===== src/rtl/pwm_duty_ctrl.sv =====
`default_nettype none
//------------------------------------------------------------------------------
// pwm_duty_ctrl - debounced increase/decrease switches with auto-repeat drive a
// saturating 4-bit duty step for a PWM generator.          Revision: 1.0
//------------------------------------------------------------------------------
module pwm_duty_ctrl #(
  parameter int unsigned DEBOUNCE_CYCLES = 4,
  parameter int unsigned REPEAT_CYCLES   = 20,
  parameter int unsigned DUTY_MAX        = 10,
  parameter int unsigned DUTY_INIT       = 5
) (
  input  logic       clk,
  input  logic       rst,
  input  logic       swt_increase,
  input  logic       swt_decrease,
  output logic [3:0] duty,
  output logic       duty_update,
  output logic       at_max,
  output logic       at_min
);

  localparam logic [3:0]  c_DUTY_MAX  = 4'(DUTY_MAX);
  localparam logic [3:0]  c_DUTY_INIT = 4'(DUTY_INIT);
  localparam logic [7:0]  c_DEB_LAST  = 8'(DEBOUNCE_CYCLES - 1);
  localparam logic [15:0] c_REP_LAST  = 16'(REPEAT_CYCLES - 1);

  typedef enum logic [1:0] {
    S_IDLE     = 2'd0,
    S_INC_HOLD = 2'd1,
    S_DEC_HOLD = 2'd2,
    S_LOCK     = 2'd3
  } state_t;

  logic [1:0] sw_raw;
  logic [1:0] deb;
  logic [1:0] deb_prev_q;
  logic [1:0] press;

  assign sw_raw = {swt_decrease, swt_increase};

  // Bit 0 is the increase switch, bit 1 the decrease switch.
  generate
    for (genvar g = 0; g < 2; g++) begin : g_switch
      logic [1:0] sync_q;
      logic [7:0] cnt_q;
      logic       deb_q;

      always_ff @(posedge clk or posedge rst) begin
        if (rst) begin
          sync_q <= 2'b00;
          cnt_q  <= 8'd0;
          deb_q  <= 1'b0;
        end else begin
          sync_q <= {sync_q[0], sw_raw[g]};
          if (sync_q[1] != deb_q) begin
            if (cnt_q == c_DEB_LAST) begin
              deb_q <= sync_q[1];
              cnt_q <= 8'd0;
            end else begin
              cnt_q <= cnt_q + 8'd1;
            end
          end else begin
            cnt_q <= 8'd0;
          end
        end
      end

      assign deb[g] = deb_q;
    end
  endgenerate

  assign press = deb & ~deb_prev_q;

  state_t      state_q, state_d;
  logic [15:0] rep_q, rep_d;
  logic [3:0]  duty_q, duty_d;
  logic        upd_q, upd_d;
  logic        at_max_q, at_min_q;
  logic        inc_req, dec_req;

  always_comb begin
    state_d = state_q;
    rep_d   = rep_q;
    inc_req = 1'b0;
    dec_req = 1'b0;
    case (state_q)
      S_IDLE: begin
        rep_d = 16'd0;
        if ((press[0] && press[1]) || (deb[0] && deb[1])) begin
          state_d = S_LOCK;
        end else if (press[0]) begin
          inc_req = 1'b1;
          state_d = S_INC_HOLD;
        end else if (press[1]) begin
          dec_req = 1'b1;
          state_d = S_DEC_HOLD;
        end
      end
      S_INC_HOLD: begin
        if (deb[1]) begin
          state_d = S_LOCK;
        end else if (!deb[0]) begin
          state_d = S_IDLE;
        end else if (rep_q == c_REP_LAST) begin
          inc_req = 1'b1;
          rep_d   = 16'd0;
        end else begin
          rep_d = rep_q + 16'd1;
        end
      end
      S_DEC_HOLD: begin
        if (deb[0]) begin
          state_d = S_LOCK;
        end else if (!deb[1]) begin
          state_d = S_IDLE;
        end else if (rep_q == c_REP_LAST) begin
          dec_req = 1'b1;
          rep_d   = 16'd0;
        end else begin
          rep_d = rep_q + 16'd1;
        end
      end
      S_LOCK: begin
        rep_d = 16'd0;
        if (deb == 2'b00) state_d = S_IDLE;
      end
      default: state_d = S_IDLE;
    endcase
  end

  // A saturated step leaves duty untouched and raises no update pulse.
  always_comb begin
    duty_d = duty_q;
    upd_d  = 1'b0;
    if (inc_req && (duty_q != c_DUTY_MAX)) begin
      duty_d = duty_q + 4'd1;
      upd_d  = 1'b1;
    end else if (dec_req && (duty_q != 4'd0)) begin
      duty_d = duty_q - 4'd1;
      upd_d  = 1'b1;
    end
  end

  always_ff @(posedge clk or posedge rst) begin
    if (rst) begin
      state_q    <= S_IDLE;
      rep_q      <= 16'd0;
      deb_prev_q <= 2'b00;
      duty_q     <= c_DUTY_INIT;
      upd_q      <= 1'b0;
      at_max_q   <= (c_DUTY_INIT == c_DUTY_MAX);
      at_min_q   <= (c_DUTY_INIT == 4'd0);
    end else begin
      state_q    <= state_d;
      rep_q      <= rep_d;
      deb_prev_q <= deb;
      duty_q     <= duty_d;
      upd_q      <= upd_d;
      at_max_q   <= (duty_d == c_DUTY_MAX);
      at_min_q   <= (duty_d == 4'd0);
    end
  end

  assign duty        = duty_q;
  assign duty_update = upd_q;
  assign at_max      = at_max_q;
  assign at_min      = at_min_q;

endmodule
`default_nettype wire


===== config.mk =====
export PLATFORM = ihp-sg13g2
export DESIGN_NAME = pwm_duty_ctrl
export DESIGN_NICKNAME = d
export VERILOG_FILES = /design/src/rtl/pwm_duty_ctrl.sv
export SDC_FILE = /design/constraint.sdc
export NUM_CORES = 1
export LEC_CHECK = 0
export BUFFER_PORTS_ARGS = -buffer_cell sg13g2_buf_2
export CORE_UTILIZATION = 60
export DETAILED_ROUTE_END_ITERATION = 16
export GPL_TIMING_DRIVEN = 0
export PLACE_DENSITY = 0.81
export SLEW_MARGIN = 15
export SYNTH_ARGS = -nofsm -noshare
export SYNTH_HDL_FRONTEND = slang
export SYNTH_SLANG_ARGS = --single-unit

===== constraint.sdc =====
create_clock -name clk -period 2.3 [get_ports clk]
set_input_delay 0.46 -clock clk [delete_from_list [all_inputs] [get_ports clk]]
set_output_delay 0.46 -clock clk [all_outputs]
set_load 0.1 [all_outputs]

==> summary.txt, run 1 <==
Run status
  • Outcome: complete, no violations

Cells and area
  • Commonest non-fill, non-tap cells in the layout: nor2_1, dfrbpq_1, inv_1, xnor2_1
  • Fin area: 4670 sq um
  • Most common cell after layout, fill and taps aside: nor2_1
  • Diode count: 0
  • Fillers: around 330
  • Nets@finish: 279
  • Share of layout cells above drive strength 1: about a tenth
  • Area Growth Syn to Fin: 8.19%
  • Layout Cells excl Fill: 280

Clocking
  • Clk slew on worst S/H paths: around 0.05 ns
  • Clk Latency, worst-skew pair: 0.23 ns
  • CTS tree: done
  • Post-CTS Setup Inserts: 0
  • Clock Tree Buf Depth: 2
  • Hold_buf cts: 0
  • Clk sinks: slightly below 50
  • CTS root buffer: buf_4
  • PostCTS Resize Cnt: 0
  • H-tree depth: 3
  • Total CTS buffers: 9

Detailed routing
  • Metal4 routed WL: roughly 140 microns
  • Top Metal Used: Metal5
  • Initial drt markers: 84
  • Total number of vias: approximately 1700
  • DR pass1 iterations: 4
  • Metal2 WL: roughly 3.1 mm
  • Metal3 wire len: around 2.4 mm
  • Routed wire per std cell: 20.4 microns
  • DRC viols: 0
  • Drt total wl: roughly 5.7 mm
  • Routed Antenna Nets: 0
  • DR vias/cell: ~6.1

Timing
  • Setup TNS: 0 ns
  • Final Critical Period: between 1.5 and 2 ns
  • Slew @ Worst Pin: roughly 0.33 ns
  • Period utilisation layout: between 60 and 70%
  • RSZ-0062 raised after global routing: no
  • Max-fanout violation count: 0
  • Final hold vios: 0
  • Worst Skew: ~0.0057 ns
  • Peak Freq: between 0.6 and 0.7 GHz
  • # setup viols final: 0
  • Slew Limit Fails: 0
  • Max_slew headroom: 86.8%

Synth
  • Fraction of the yosys area taken by sequential cells: 55.6%
  • Yosys reg bits: between 40 and 50
  • Mapped cell area: roughly 4300 sq um
  • Cell taking the most area after synthesis: dfrbpq_1
  • Ranking of synthesized cells by area: dfrbpq_1, nor2_1, xnor2_1
  • Post-synth top area share: a little under three fifths
  • Syn Nets: between 200 and 250
  • Distinct cell type count after synthesis: 28
  • Cells after Synth: ~240
  • Synthesized area per cell: between 15 and 20 sq um
  • Warnings from Yosys: 1

Power
  • Maximum vdd drop: about 3.4 mV
  • Power Total: around 2400 uW
  • Static Leak: about 0.17 uW
  • Pwr dens: 510 nW/um^2

Critical path
  • Arr. time, crit path: approximately 1.6 ns
  • Critical path type: reg -> reg
  • Crit end category: register
  • CP required: about 2.4 ns
  • Startpoint types: register
  • CP Max Fanout: 6

Placement
  • Post-DP HPWL: 4.19 mm
  • DP Cell Count: 264
  • Area after DPL: ~4500 sq um
  • Routability cong.: roughly 0.46
  • PortBufs: 10

Floorplanning
  • Initial Utilization: roughly 61%
  • Die H: 120 microns
  • Area of the core: 7030 sq um
  • # IOs: 11
  • Die X: roughly 120 microns
  • Rows: 22
  • Tapcells: 0
  • Die area: about 14000 sq um

Global routing
  • Number of global-route vias before repair: about 1700
  • First-pass GRT wire length: slightly below 10 mm
  • Initial antenna violation count: 0
  • Total gr overflow: 0
  • GRT Total Usage: 6.08%
  • Largest net degree at the start of global routing: 9

Job
  • Max-cap violations: 0

Hold path
  • Hold Crit Class: reg -> reg
per-layer routing:
layer	vias up	global-route usage, %
Metal2	766	16.2
Metal4	2	0
Metal5	-	0
Metal3	20	9.01
Metal1	933	-
critical path: stages (launching register included):
cell and delay [ns]:
dfrbpq_1 0.23, nor4_2 0.17, nand4_1 0.26, nor4_2 0.26, o21ai_1 0.21, nand3b_1 0.15, a22oi_1 0.09
cells in the mapped netlist (all sizes together):
cell and n:
dfrbpq 49, nor2b 7, o21ai 4, a21o 2, nand3b 2, nor3 3
inv 8, mux2 3, xor2 14, or3 3, nand4 6, nor2 51
nand3 12, buf 2, a221oi 1, and4 3, nor4 9, a22oi 6
or2 2, a21oi 10, and3 1, nand2b 7, and2 8, nand2 13
xnor2 15
power breakdown:
part	internal, uW	switching (uW)	total, uW
registers	1340	80.6	1420
clock network	153	188	341
logic	212	407	619
total	1710	675	2380
state kept, by name (all words and copies together), names as in the netlist:
register and flops:
at_max 1, g_switch.deb_q 2, rep_q 16, at_min 1, duty 4, g_switch.sync_q 4, deb_prev_q 2, duty_update 1
state_q 2, g_switch.cnt_q 16
per-stage QoR:
stage | utilization [%] | hold WS (ns) | setup slack (ns)
after floorplan | - | 0.184 | 0.775
after global placement | 62.8 | 0.185 | 0.431
after detailed placement | 64.1 | 0.184 | 0.814
after CTS | 66.5 | 0.198 | 0.795
after global routing | 66.5 | 0.201 | 0.676
final | 66.5 | 0.197 | 0.800
final timing paths:
path / cells after the start / end / slack, ns / from
setup reg to reg: 6 / duty[1] / 0.80 / rep_q[12]
max in group asynchronous: 5 / rep_q[5] / 1.20 / rst
hold / removal: 0 / g_switch[0].sync_q[1] / 0.20 / g_switch[0].sync_q[0]
hold reg to reg: 0 / g_switch[0].sync_q[1] / 0.20 / g_switch[0].sync_q[0]
setup / recovery: 6 / duty[1] / 0.80 / rep_q[12]
min in group asynchronous: 3 / rep_q[4] / 0.57 / rst
final cells by class:
class / instances / area (sq um) / area share (%)
Buffer: 2 / 21.8 / 0.466
Clock buffer: 9 / 131 / 2.80
Clock inverter: 7 / 38.1 / 0.816
Inverter: 8 / 43.5 / 0.932
Multi-Input combinational cell: 182 / 1850 / 39.7
Sequential cell: 49 / 2400 / 51.4
Timing Repair Buffer: 23 / 185 / 3.96
cell families after synthesis:
| kind of cell | Yosys count | share of synthesized area [%] |
|---|---|---|
| flip-flops | 49 | 55.6 |
| buffers and inverters | 10 | 1.51 |
| multiplexers | 3 | 1.26 |
| AO/OA/AOI/OAI | 23 | 5.50 |
| XOR/XNOR | 29 | 9.75 |
| AND/OR/NAND/NOR | 127 | 26.4 |
Note: power is estimated with default switching activity, not from simulation.
==> run 2, diff against run 1 <==
- clock period: 2.3 -> 1.45 ns (I/O delays scaled with it)
==> run 2 against run 1 <==
Compared with the run above: critical path depth rose by 1; non-clock buffer count increased by 13; setup slack got worse by 0.75 ns; clock skew about the same; utilization grew 1.8 points; count of clock-buffer cells in the layout is the same; sequential power grew 59%; largest cell class unchanged.
==> summary.txt, run 2 (same netlist as run 1, synthesis figures left out) <==
Critical path
  • CP Max Fanout: 5 (-1)
  • CP dominant cell by count: nor4_2
  • Crit-path cells: nor4_2 -> nand4_1 -> buf_4 -> nor4_2 -> o21ai_1 -> nand3b_1 -> a22oi_1
  • Crit end category: register
  • Crit path buf inv count: 1 (+1)
  • CP required: 1.55 ns (-0.85 ns)
  • Arr. time, crit path: 1.51 ns (-0.09 ns)
  • Slowest stage cell on the critical path: nor4_2
  • Critical path type: reg -> reg
  • Top delay family on crit path: simple AND/OR/NAND/NOR gates
  • Startpoint types: register
  • CP max stage delay: 0.22 ns (-0.04 ns)

Job
  • Max-cap violations: 0 (unchanged)

Power
  • Maximum vdd drop: 5.63 mV (+64%)
  • Power Total: 3800 uW (+60%)
  • Pwr dens: 791 nW/um^2 (+55%)
  • Static Leak: 0.163 uW (-4.0%)

Hold path
  • Hold Crit Class: in -> reg

Global routing
  • Total gr overflow: 0 (unchanged)
  • Number of global-route vias before repair: 1692 (+0.89%)
  • GRT Total Usage: 6.12% (+0.043 points)
  • First-pass GRT wire length: 9.73 mm (+0.82%)
  • Initial antenna violation count: 0 (unchanged)
  • Largest net degree at the start of global routing: 9 (unchanged)

Floorplanning
  • # IOs: 11 (unchanged)
  • Die area: 14400 sq um (unchanged)
  • Area of the core: 7030 sq um (unchanged)
  • Rows: 22 (unchanged)
  • Initial Utilization: 61.5% (unchanged)
  • Tapcells: 0 (unchanged)
  • Die X: 120 microns (unchanged)
  • Die H: 120 microns (unchanged)

Timing
  • Peak Freq: 0.712 GHz (+6.9%)
  • Slew Limit Fails: 0 (unchanged)
  • Slew @ Worst Pin: 0.318 ns (-0.0131 ns)
  • Max-fanout violation count: 0 (unchanged)
  • Period utilisation layout: 96.8% (+32 points)
  • Worst Skew: 0.00595 ns (+0.000289 ns)
  • Setup ws final: 0.0462 ns (-0.753 ns)
  • Final Critical Period: 1.40 ns (-0.0967 ns)
  • Max_slew headroom: 87.3% (+0.52 points)
  • RSZ-0062 raised after global routing: yes
  • # setup viols final: 0 (unchanged)
  • Final hold vios: 0 (unchanged)

Detailed routing
  • Initial drt markers: 86 (+2.4%)
  • Metal3 wire len: 2.48 mm (+3.7%)
  • Total number of vias: 1765 (+2.6%)
  • Drt total wl: 5.89 mm (+3.4%)
  • DR pass1 iterations: 4 (unchanged)
  • DRC viols: 0 (unchanged)
  • Metal2 WL: 3.25 mm (+3.4%)
  • Metal4 routed WL: 161 microns (+16%)
  • Routed Antenna Nets: 0 (unchanged)
  • Routed wire per std cell: 20.1 microns (-1.2%)
  • DR vias/cell: 6.02 (-2.0%)

Clocking
  • Total CTS buffers: 9 (unchanged)
  • Clock Tree Buf Depth: 2 (unchanged)
  • Clk slew on worst S/H paths: 0.05 ns (about the same)
  • Hold_buf cts: 0 (unchanged)
  • CTS tree: done
  • H-tree depth: 3 (unchanged)
  • Clk sinks: 49 (unchanged)
  • Clk Latency, worst-skew pair: 0.23 ns (about the same)
  • CTS root buffer: buf_4

Cells and area
  • Commonest non-fill, non-tap cells in the layout: nor2_1, dfrbpq_1, buf_1
  • Area Growth Syn to Fin: 11.2%
  • Most common cell after layout, fill and taps aside: nor2_1
  • Nets@finish: 292 (+4.7%)
  • Layout Cells excl Fill: 293 (+4.6%)
  • Diode count: 0 (unchanged)
  • Top flop regs: g_switch.cnt_q: 16 flops, rep_q: 16 flops
  • Share of layout cells above drive strength 1: 12.3% (+2.6 points)

Placement
  • Routability cong.: 0.464 (unchanged)
  • PortBufs: 10 (unchanged)
  • Post-place setup slack: -0.0360 ns (-0.850 ns)
  • DP Cell Count: 264 (unchanged)
  • Post-DP HPWL: 4.19 mm (unchanged)

Run status
  • Outcome: complete, no violations
run 2: stage by stage:
stage / hold WS [ns] / util (%) / cell area, sq um / TNS, ns
final: 0.141 / 68.3 / 4800 / 0
after floorplan: 0.184 / - / 4320 / 0
after global placement: 0.185 / 62.8 / 4410 / -11.54
after detailed placement: 0.184 / 64.1 / 4500 / -0.0616
after global routing: 0.107 / 68.3 / 4800 / -0.122
after CTS: 0.129 / 66.9 / 4700 / 0
run 2: layout make-up:
| cell class | count | area (sq um) |
|---|---|---|
| clock buffers | 9 | 131 |
| flip-flops and latches | 49 | 2410 |
| repair buffers | 36 | 288 |
| inverters | 8 | 43.5 |
| clock inverters | 7 | 38.1 |
| multi-input cells | 182 | 1870 |
| plain buffers | 2 | 21.8 |
| fillers | 321 | 2220 |
run 2: routing by layer:
| layer | global-route usage [%] | vias to the layer above | part of all wire [%] |
|---|---|---|---|
| Metal5 | 0 | - | 0 |
| Metal4 | 0 | 0 | 2.7 |
| Metal3 | 9.09 | 32 | 42 |
| Metal2 | 16.3 | 774 | 55 |
| Metal1 | - | 959 | - |
run 2: repair_timing:
item | 4_1_cts | 5_1_grt
resized for setup | 1 | 6
cloned | 0 | 0
endpoints found under the setup margin | 2 | 10
setup buffers | 1 | 12
pin swaps | 2 | 6
run 2: worst paths after layout:
check	from	end	slack, ns	cells past startpoint
hold reg to reg	g_switch[0].sync_q[0]	g_switch[0].sync_q[1]	0.20	0
hold / removal	swt_increase	g_switch[0].sync_q[0]	0.14	1
max in group asynchronous	rst	rep_q[5]	0.54	5
setup / recovery	rep_q[13]	duty[1]	0.05	7
min in group asynchronous	rst	rep_q[4]	0.40	3
setup reg to reg	rep_q[13]	duty[1]	0.05	7
run 2: report_power, final:
part           switching [uW]  internal (uW)
combinational             653            346
clock                     298            243
sequential                132           2130
==> run 3, diff against run 2 <==
- CORE_UTILIZATION: 60 -> 47
- PLACE_DENSITY: 0.81 -> 0.75
==> run 3 against run 2 <==
Compared with the run above: total power decreased by 0.39%; global-route usage decreased by 1.2 points; first-iteration DRC count decreased by 4.7%; via count decreased by 5.4%; count of clock-buffer cells in the layout unchanged; setup slack improved by 0.019 ns; critical endpoint unchanged; largest power group unchanged.
==> summary.txt, run 3 (same netlist as run 1, synthesis figures left out) <==
Run status
  • Outcome: complete, no violations

Clocking
  • Total CTS buffers: 9 (unchanged)
  • CTS tree: done
  • Clk Latency, worst-skew pair: 0.23 ns (about the same)
  • Clk sinks: 49 (unchanged)
  • Hold_buf cts: 0 (unchanged)
  • Clock Tree Buf Depth: 2 (unchanged)
  • CTS root buffer: buf_4
  • Clk slew on worst S/H paths: 0.05 ns (about the same)
  • H-tree depth: 3 (unchanged)

Power
  • Sequential Power Share: 59.8% (+0.4 points)
  • Pwr dens: 795 nW/um^2 (+0.52%)
  • Cell internal pwr: 2720 uW (about the same)
  • Clock Power Share: 14.1% (about the same)
  • Sw frac: 28.2% (-0.29 points)
  • Power Total: 3780 uW (-0.39%)
  • Static Leak: 0.262 uW (+61%)
  • Maximum vdd drop: 11.1 mV (+98%)
  • Combinational power share: 26.1% (-0.2 points)
  • P_sw: 1070 uW (-1.4%)

Global routing
  • GRT Total Usage: 4.91% (-1.2 points)
  • First-pass GRT wire length: 9.73 mm (about the same)
  • Number of global-route vias before repair: 1764 (+4.3%)
  • Largest net degree at the start of global routing: 9 (unchanged)
  • Total gr overflow: 0 (unchanged)
  • Initial antenna violation count: 0 (unchanged)

Timing
  • Slew Limit Fails: 0 (unchanged)
  • RSZ-0062 raised after global routing: yes
  • Worst hold slack: 0.147 ns (+0.00596 ns)
  • Final hold vios: 0 (unchanged)
  • Max-fanout violation count: 0 (unchanged)
  • Period utilisation layout: 95.5% (-1.3 points)
  • Worst Skew: 0.00837 ns (+0.00242 ns)
  • Slew @ Worst Pin: 0.305 ns (-0.0128 ns)
  • Final Critical Period: 1.38 ns (-0.0192 ns)
  • Peak Freq: 0.722 GHz (+1.4%)
  • # setup viols final: 0 (unchanged)
  • Max_slew headroom: 87.8% (+0.51 points)

Detailed routing
  • Initial drt markers: 82 (-4.7%)
  • DR pass1 iterations: 4 (unchanged)
  • Drt total wl: 5.68 mm (-3.6%)
  • DR vias/cell: 5.86 (-2.8%)
  • Total number of vias: 1669 (-5.4%)
  • DRC viols: 0 (unchanged)
  • Routed Antenna Nets: 0 (unchanged)
  • Routed wire per std cell: 19.9 microns (-0.91%)

Floorplanning
  • Die area: 17100 sq um (+19%)
  • Initial Utilization: 49.8% (-12 points)
  • Rows: 24 (+9.1%)
  • Area of the core: 8670 sq um (+23%)
  • Die H: 131 microns (+9.2%)
  • Tapcells: 0 (unchanged)
  • Die X: 131 microns (+9.2%)
  • # IOs: 11 (unchanged)

Cells and area
  • Most common cell after layout, fill and taps aside: nor2_1
  • Top flop regs: g_switch.cnt_q: 16 flops, rep_q: 16 flops
  • Fillers: 479 (+49%)
  • Nets@finish: 284 (-2.7%)
  • Diode count: 0 (unchanged)
  • Area Growth Syn to Fin: 10.2%
  • Share of layout cells above drive strength 1: 11.9% (-0.36 points)
  • Commonest non-fill, non-tap cells in the layout: nor2_1, dfrbpq_1, buf_1

Critical path
  • Startpoint types: register
  • CP required: 1.55 ns (about the same)
  • R2R depth: 8 (+1)
  • Critical path type: reg -> reg
  • Crit end category: register
  • Worst R2R Start: rep_q[7]
  • CP Max Fanout: 5 (unchanged)
  • Critical Path Start: rep_q[7]
  • Arr. time, crit path: 1.49 ns (-0.02 ns)

Hold path
  • Hold Crit Start: swt_decrease
  • WHS Path Cells: 1 (unchanged)
  • Hold Crit Class: in -> reg

Placement
  • Routability cong.: 0.465 (+0.17%)
  • PortBufs: 10 (unchanged)
  • Post-DP HPWL: 4.13 mm (-1.5%)

Job
  • Max-cap violations: 0 (unchanged)
run 3: power groups by stage:
stage	Clock, uW	Combinational, uW	Sequential, uW
floorplan	0	632	2390
global placement	0	901	2310
finish	535	987	2260
CTS	558	984	2260
global route	613	1090	2290
detailed placement	0	976	2280
run 3: critical path, cell delays in order (launching register included):
cell and delay [ns]:
dfrbpq_1 0.23, nor4_2 0.17, nand4_1 0.16, buf_4 0.12
nor4_2 0.18, o21ai_1 0.16, buf_1 0.12, o21ai_1 0.05
a22oi_1 0.08
run 3: routing by layer:
layer	GRT usage (%)	wire length, microns
Metal4	0.0821	82
Metal3	7.95	2460
Metal5	0	0
Metal2	12.2	3130
run 3: repair_timing:
| action | CTS | global route |
|---|---|---|
| setup endpoints to repair | 4 | 13 |
| pin swaps | 1 | 5 |
| gates cloned | 0 | 0 |
| setup buffers | 2 | 4 |
| gates resized for setup | 1 | 3 |
run 3: through the flow:
stage	std cells	setup TNS, ns	utilization [%]	area, sq um	worst slack, ns
2_1_floorplan	241	0	-	4320	0.0954
3_3_place_gp	251	-12.39	50.9	4410	-0.264
3_5_place_dp	263	-0.00207	51.9	4500	-0.00207
4_1_cts	281	0	54.1	4690	0.00105
5_1_grt	285	-0.151	54.9	4760	-0.0381
6_report	285	0	54.9	4760	0.0655
run 3: cell type report:
class                           instances  area (sq um)  share of cell area, %
Timing Repair Buffer                   28           232                   4.88
Clock inverter                          7          38.1                  0.801
Multi-Input combinational cell        182          1890                   39.7
Sequential cell                        49          2400                   50.5
Buffer                                  2          21.8                  0.458
Clock buffer                            9           131                   2.75
Inverter                                8          43.5                  0.915
run 3: worst paths after layout:
kind,endpoint,slack [ns]
min in group asynchronous,rep_q[9],0.51
worst min-delay path,g_switch[1].sync_q[0],0.15
max in group asynchronous,rep_q[5],0.63
worst min register to register,g_switch[0].sync_q[1],0.20
worst max register to register,duty[1],0.07
worst max-delay path,duty[1],0.07
